File: src/rtl/regfile_param.sv
// regfile_param: general-purpose register bank.
//   - DATA_W-bit words, 2**ADDR_W entries
//   - two combinational read ports and one synchronous write port
//   - write-to-read bypass
//   - soft-clear engine that zeroes one entry per cycle
// Optional feature macro: REGFILE_ZERO_REG_EN (entry 0 hardwired to zero).
// Reset is synchronous and active-low (rst == 0 at a rising clk edge).

module regfile_param #(
  parameter int unsigned DATA_W = 32,
  parameter int unsigned ADDR_W = 5
) (
  input  logic              clk,
  input  logic              rst,
  input  logic              we,
  input  logic [ADDR_W-1:0] waddr,
  input  logic [DATA_W-1:0] wdata,
  input  logic [ADDR_W-1:0] raddr1,
  input  logic [ADDR_W-1:0] raddr2,
  output logic [DATA_W-1:0] rdata1,
  output logic [DATA_W-1:0] rdata2,
  input  logic              clr_req,
  output logic              busy,
  output logic              clr_done
);

  localparam int unsigned Depth = 2 ** ADDR_W;

`ifdef REGFILE_ZERO_REG_EN
  localparam bit ZeroReg = 1'b1;
`else
  localparam bit ZeroReg = 1'b0;
`endif

  typedef enum logic [1:0] {
    StIdle,
    StClear,
    StDone
  } state_e;

  state_e              state_q;
  logic [ADDR_W-1:0]   ptr_q;
  logic                busy_q;
  logic                clr_done_q;
  logic [DATA_W-1:0]   mem_q [Depth];

  logic                wr_en;
  logic                waddr_zero;
  logic                bypass_ok;

  // Writes to entry 0 are discarded when it is hardwired to zero.
  assign waddr_zero = ZeroReg && (waddr == '0);

  // Writes and bypass are only honoured while the clear engine is idle.
  assign wr_en     = we && (state_q == StIdle) && !waddr_zero;
  assign bypass_ok = we && !busy_q && !waddr_zero;

  // Clear FSM with registered busy/clr_done; busy mirrors state != StIdle.
  always_ff @(posedge clk) begin
    if (!rst) begin
      state_q    <= StIdle;
      ptr_q      <= '0;
      busy_q     <= 1'b0;
      clr_done_q <= 1'b0;
    end else begin
      unique case (state_q)
        StIdle: begin
          clr_done_q <= 1'b0;
          if (clr_req) begin
            state_q <= StClear;
            ptr_q   <= '0;
            busy_q  <= 1'b1;
          end
        end
        StClear: begin
          // ptr wraps back to 0 as the last entry is swept.
          ptr_q <= ptr_q + 1'b1;
          if (ptr_q == ADDR_W'(Depth - 1)) begin
            state_q    <= StDone;
            clr_done_q <= 1'b1;
          end
        end
        StDone: begin
          state_q    <= StIdle;
          busy_q     <= 1'b0;
          clr_done_q <= 1'b0;
        end
        default: begin
          state_q    <= StIdle;
          ptr_q      <= '0;
          busy_q     <= 1'b0;
          clr_done_q <= 1'b0;
        end
      endcase
    end
  end

  // Storage array: reset clears all, the sweep clears one entry, else normal write.
  always_ff @(posedge clk) begin
    if (!rst) begin
      for (int unsigned i = 0; i < Depth; i++) begin
        mem_q[i] <= '0;
      end
    end else if (state_q == StClear) begin
      mem_q[ptr_q] <= '0;
    end else if (wr_en) begin
      mem_q[waddr] <= wdata;
    end
  end

  // Read ports: forced to 0 while busy, then bypass, then array contents.
  always_comb begin
    rdata1 = '0;
    rdata2 = '0;
    if (!busy_q) begin
      if (bypass_ok && (raddr1 == waddr)) begin
        rdata1 = wdata;
      end else if (!(ZeroReg && (raddr1 == '0))) begin
        rdata1 = mem_q[raddr1];
      end
      if (bypass_ok && (raddr2 == waddr)) begin
        rdata2 = wdata;
      end else if (!(ZeroReg && (raddr2 == '0))) begin
        rdata2 = mem_q[raddr2];
      end
    end
  end

  assign busy     = busy_q;
  assign clr_done = clr_done_q;

endmodule

File: config.mk
export PLATFORM = asap7
export DESIGN_NAME = regfile_param
export DESIGN_NICKNAME = d
export VERILOG_FILES = /design/src/rtl/regfile_param.sv
export SDC_FILE = /design/constraint.sdc
export NUM_CORES = 2
export LEC_CHECK = 0
export BUFFER_PORTS_ARGS = -buffer_cell BUFx2_ASAP7_75t_R
export CAP_MARGIN = 30
export CORE_ASPECT_RATIO = 0.6
export CORE_MARGIN = 1
export CORE_UTILIZATION = 50
export CORNER = TC
export DETAILED_ROUTE_END_ITERATION = 10
export PLACE_DENSITY = 0.64
export SKIP_CTS_REPAIR_TIMING = 1
export SYNTH_ARGS = -nofsm -noshare
export SYNTH_HDL_FRONTEND = slang
export SYNTH_SLANG_ARGS = --single-unit
File: constraint.sdc
# times in ps, capacitances in fF
create_clock -name clk -period 470 [get_ports clk]
set_clock_uncertainty 15 [all_clocks]
set_input_delay 0 -clock clk [delete_from_list [all_inputs] [get_ports clk]]
set_output_delay 0 -clock clk [all_outputs]
set_load 3 [all_outputs]
==> impl_metrics.csv <==
group,metric,value,unit
setup_path,worstRegToRegCells,8,
placed_design,post-place-ws,37.2,ps
sta,hold_violations,0,
sta,post-route-min-period,465,ps
floorplanning,die_h,34.6,um
grt,track_usage,19.2,%
setup_path,cp_max_fo,21,
detailed_routing,wl,33.1,mm
setup_path,required,547,ps
placed_design,dpl_cell_area,878,um^2
detailed_routing,routed-wl-m3,13.8,mm
power_and_ir_drop,internal-power,4.20,mW
synth,yosysUniqueCellTypes,35,
sta,setup_viol,0,
power_and_ir_drop,power_density,6250,nW/um^2
hold_path,hold_end,"mem_q[10][1]",
floorplanning,num_rows,120,
setup_path,cp-end-kind,"flip-flop",
floorplanning,start_util,50.4,%
run_status,status,"finished clean",
detailed_routing,avgRoutedWirePerCell,4.14,um
sta,worst_slack,5.08,ps
synth,syn_avg_cell_area,0.113,um^2
setup_path,slowest_stage,"AND4x2",
placed_design,gp_congestion,0.629,
synth,synth-seq-area-share,33.9,%
sta,fin_crit_sh,98.9,%
setup_path,slowest_delay,76,ps
hold_path,hold_depth,4,
setup_path,r2r_slack,5,ps
clocking,clockBufferDepth,3,
final_layout,drive_above_1_share,24.8,%
power_and_ir_drop,peakVddDrop,0.00500,V
grt,grt_pass1_vias,61500,
power_and_ir_drop,p_sw_share,26.3,%
floorplanning,io-pin-count,117,
synth,synth_seq_cells,1033,
synth,syn-cell-area,888,um^2
final_layout,syn2layout_area_growth,2.69,%
placed_design,port_buffers,116,
power_and_ir_drop,power_switching,1.50,mW
setup_path,path_cells,"AND4x2, OR2x2, AND4x1, NAND2x1, BUFx3, AND3x1, AO21x1, BUFx2",
synth,syn_nets,7939,
detailed_routing,drc,0,
grt,grt_max_degree,138,
power_and_ir_drop,combPwrFrac,14.8,%
detailed_routing,wl_m2,11.2,mm
sta,rsz0062_at_grt,"false",
power_and_ir_drop,p_leak,884,nW
sta,drv_slew,0,
clocking,root_buffer,"BUFx16f",
run,cap_violations,0,
floorplanning,die_x,56.4,um
clocking,cts_tree,"done",
sta,max_slew_margin,0.119,%
final_layout,finalNetCount,7633,
floorplanning,dieArea,1950,um^2
final_layout,num_antenna_cells,0,
setup_path,r2r_start,"state_q[1]",
setup_path,r2r_end,"mem_q[8][28]",
final_layout,fill_cells,9306,
setup_path,critical_path_class,"flip-flop to flip-flop",
clocking,clock-sinks,1033,
power_and_ir_drop,pwr-share-clk,39.3,%
sta,timing.fmax,2150,MHz
synth,syn-instance-count,7888,
setup_path,cp.arrival,542,ps
clocking,tritoncts.num_buffers,52,
setup_path,startpoint_type,"flip-flop",
grt,overflow,0,
final_layout,final_util,51.8,%
final_layout,final_common_cell,"AO21x1",
detailed_routing,route.m4.wl,7.23,mm
detailed_routing,dr.pass1.iters,6,
clocking,cts_max_level,2,
detailed_routing,viasPerCell,9.89,
clocking,path_clk_slew,21,ps
power_and_ir_drop,seq_power_share,45.8,%
floorplanning,core,1760,um^2
synth,ys_warn_count,1,
hold_path,hp-start,"wdata[1]",
grt,grt_pass1_wl,44.0,mm
detailed_routing,vias,78900,
detailed_routing,detailedRoute.firstIterationViolations,2922,
detailed_routing,antenna_left,0,
placed_design,dp_hpwl,19.6,mm
hold_path,hp-class,"primary input to flip-flop",
final_layout,final_cell_mix,"1292 x AO21x1, 1033 x DFFHQNx1, 1027 x AND3x1",
clocking,clk_latency,101,ps
final_layout,fin_area,912,um^2
sta,worst_pin_slew,320,ps
[state kept, by name, summed over array words and instances, names as in the netlist]
register	cells
mem_q	1024
ptr_q	5
state_q	2
busy	1
clr_done	1
[per-stage QoR]
stage | total power, mW | std cells | hold slack (ps) | setup TNS (ps)
finish | 5.70 | 7982 | 1.85 | 0
global placement | 3.51 | 7811 | 24.9 | 0
detailed placement | 3.51 | 7811 | 25.2 | 0
CTS | 5.64 | 7903 | -89.3 | -514
floorplan | 3.34 | 7888 | 4.14 | 0
global route | 5.75 | 7982 | -0.0267 | 0
[worst max-delay path by stage]
stage / depth (start not counted) / endpoint / from
finish: 8 / mem_q[8][28] / state_q[1]
global placement: 7 / mem_q[5][13] / state_q[1]
CTS: 7 / rdata2[12] / busy
detailed placement: 7 / mem_q[5][7] / state_q[1]
global route: 7 / rdata2[30] / busy
floorplan: 11 / mem_q[30][11] / state_q[0]
[cell families (layout without fill, tap and decap cells)]
kind of cell    count (synthesis)  after routing  share of synthesized area, %
compound gates               2476           2476                          28.8
buf+inv                      1810           1542                          11.7
xor+xnor                       12             12                         0.217
flops                        1033           1033                          33.9
simple gates                 2557           2557                          25.4
[power groups by stage]
stage               registers (mW)  clock network, mW  logic, mW
finish                        2.61               2.24      0.846
global placement              2.71                  0      0.803
global route                  2.61               2.29      0.858
detailed placement            2.71                  0      0.804
CTS                           2.62               2.21      0.806
floorplan                     2.71                  0      0.634
[cell type report]
class	count	area, um^2	share of cell area (%)
timing repair buffer	463	45.6	5.00
inverter	987	43.3	4.75
clock buffer	80	26.3	2.89
clock inverter	12	1.68	0.184
tap	362	10.6	1.16
multi-input combinational	5045	483	53.0
sequential	1033	301	33.0
[worst max-delay path, delay by kind of cell, from the launching register on]
family	cells	cell delay (ps)
buf+inv	2	70
simple gates	5	256
flops	1	69
compound gates	1	22
[synthesized netlist by cell type]
| cell type | count | share of area [%] |
|---|---|---|
| AOI211x1 | 1 | 0.020 |
| XOR2x2 | 4 | 0.072 |
| XNOR2x2 | 8 | 0.14 |
| DFFHQNx1 | 1033 | 34 |
| AOI22x1 | 7 | 0.11 |
| OR5x1 | 3 | 0.039 |
| AO21x1 | 1292 | 13 |
| NAND2x1 | 999 | 9.8 |
| BUFx2 | 794 | 6.5 |
| BUFx4f | 1 | 0.013 |
| AND2x2 | 258 | 2.5 |
| AO22x1 | 55 | 0.81 |
| OR4x1 | 24 | 0.28 |
| BUFx6f | 3 | 0.049 |
| AO221x1 | 43 | 0.71 |
| AO32x1 | 29 | 0.38 |
| INVx1 | 987 | 4.9 |
| NOR3x1 | 2 | 0.036 |
| NOR2x1 | 38 | 0.37 |
| OAI22x1 | 3 | 0.049 |
| OA21x2 | 108 | 1.2 |
| OA22x2 | 2 | 0.033 |
| NAND3x1 | 15 | 0.27 |
| BUFx3 | 25 | 0.25 |
| AND3x1 | 1028 | 10 |
| OAI21x1 | 7 | 0.092 |
| OR2x2 | 18 | 0.18 |
| AND5x1 | 1 | 0.013 |
| AOI21x1 | 2 | 0.026 |
| AND4x2 | 1 | 0.013 |
| OA33x2 | 124 | 2.0 |
| AOI221x1 | 1 | 0.023 |
| OA211x2 | 802 | 11 |
| AND4x1 | 6 | 0.069 |
| OR3x1 | 164 | 1.6 |
[layer usage]
layer / up-vias / part of all wire, % / global-route usage, %
M7: - / 0.018 / 0.00571
M6: 5 / 0.34 / 0.307
M5: 84 / 2.1 / 2.33
M4: 779 / 22 / 11.2
M3: 9258 / 42 / 34.0
M2: 42400 / 34 / 47.0
M1: 26400 / - / -
(Power assumes the default switching activity.)
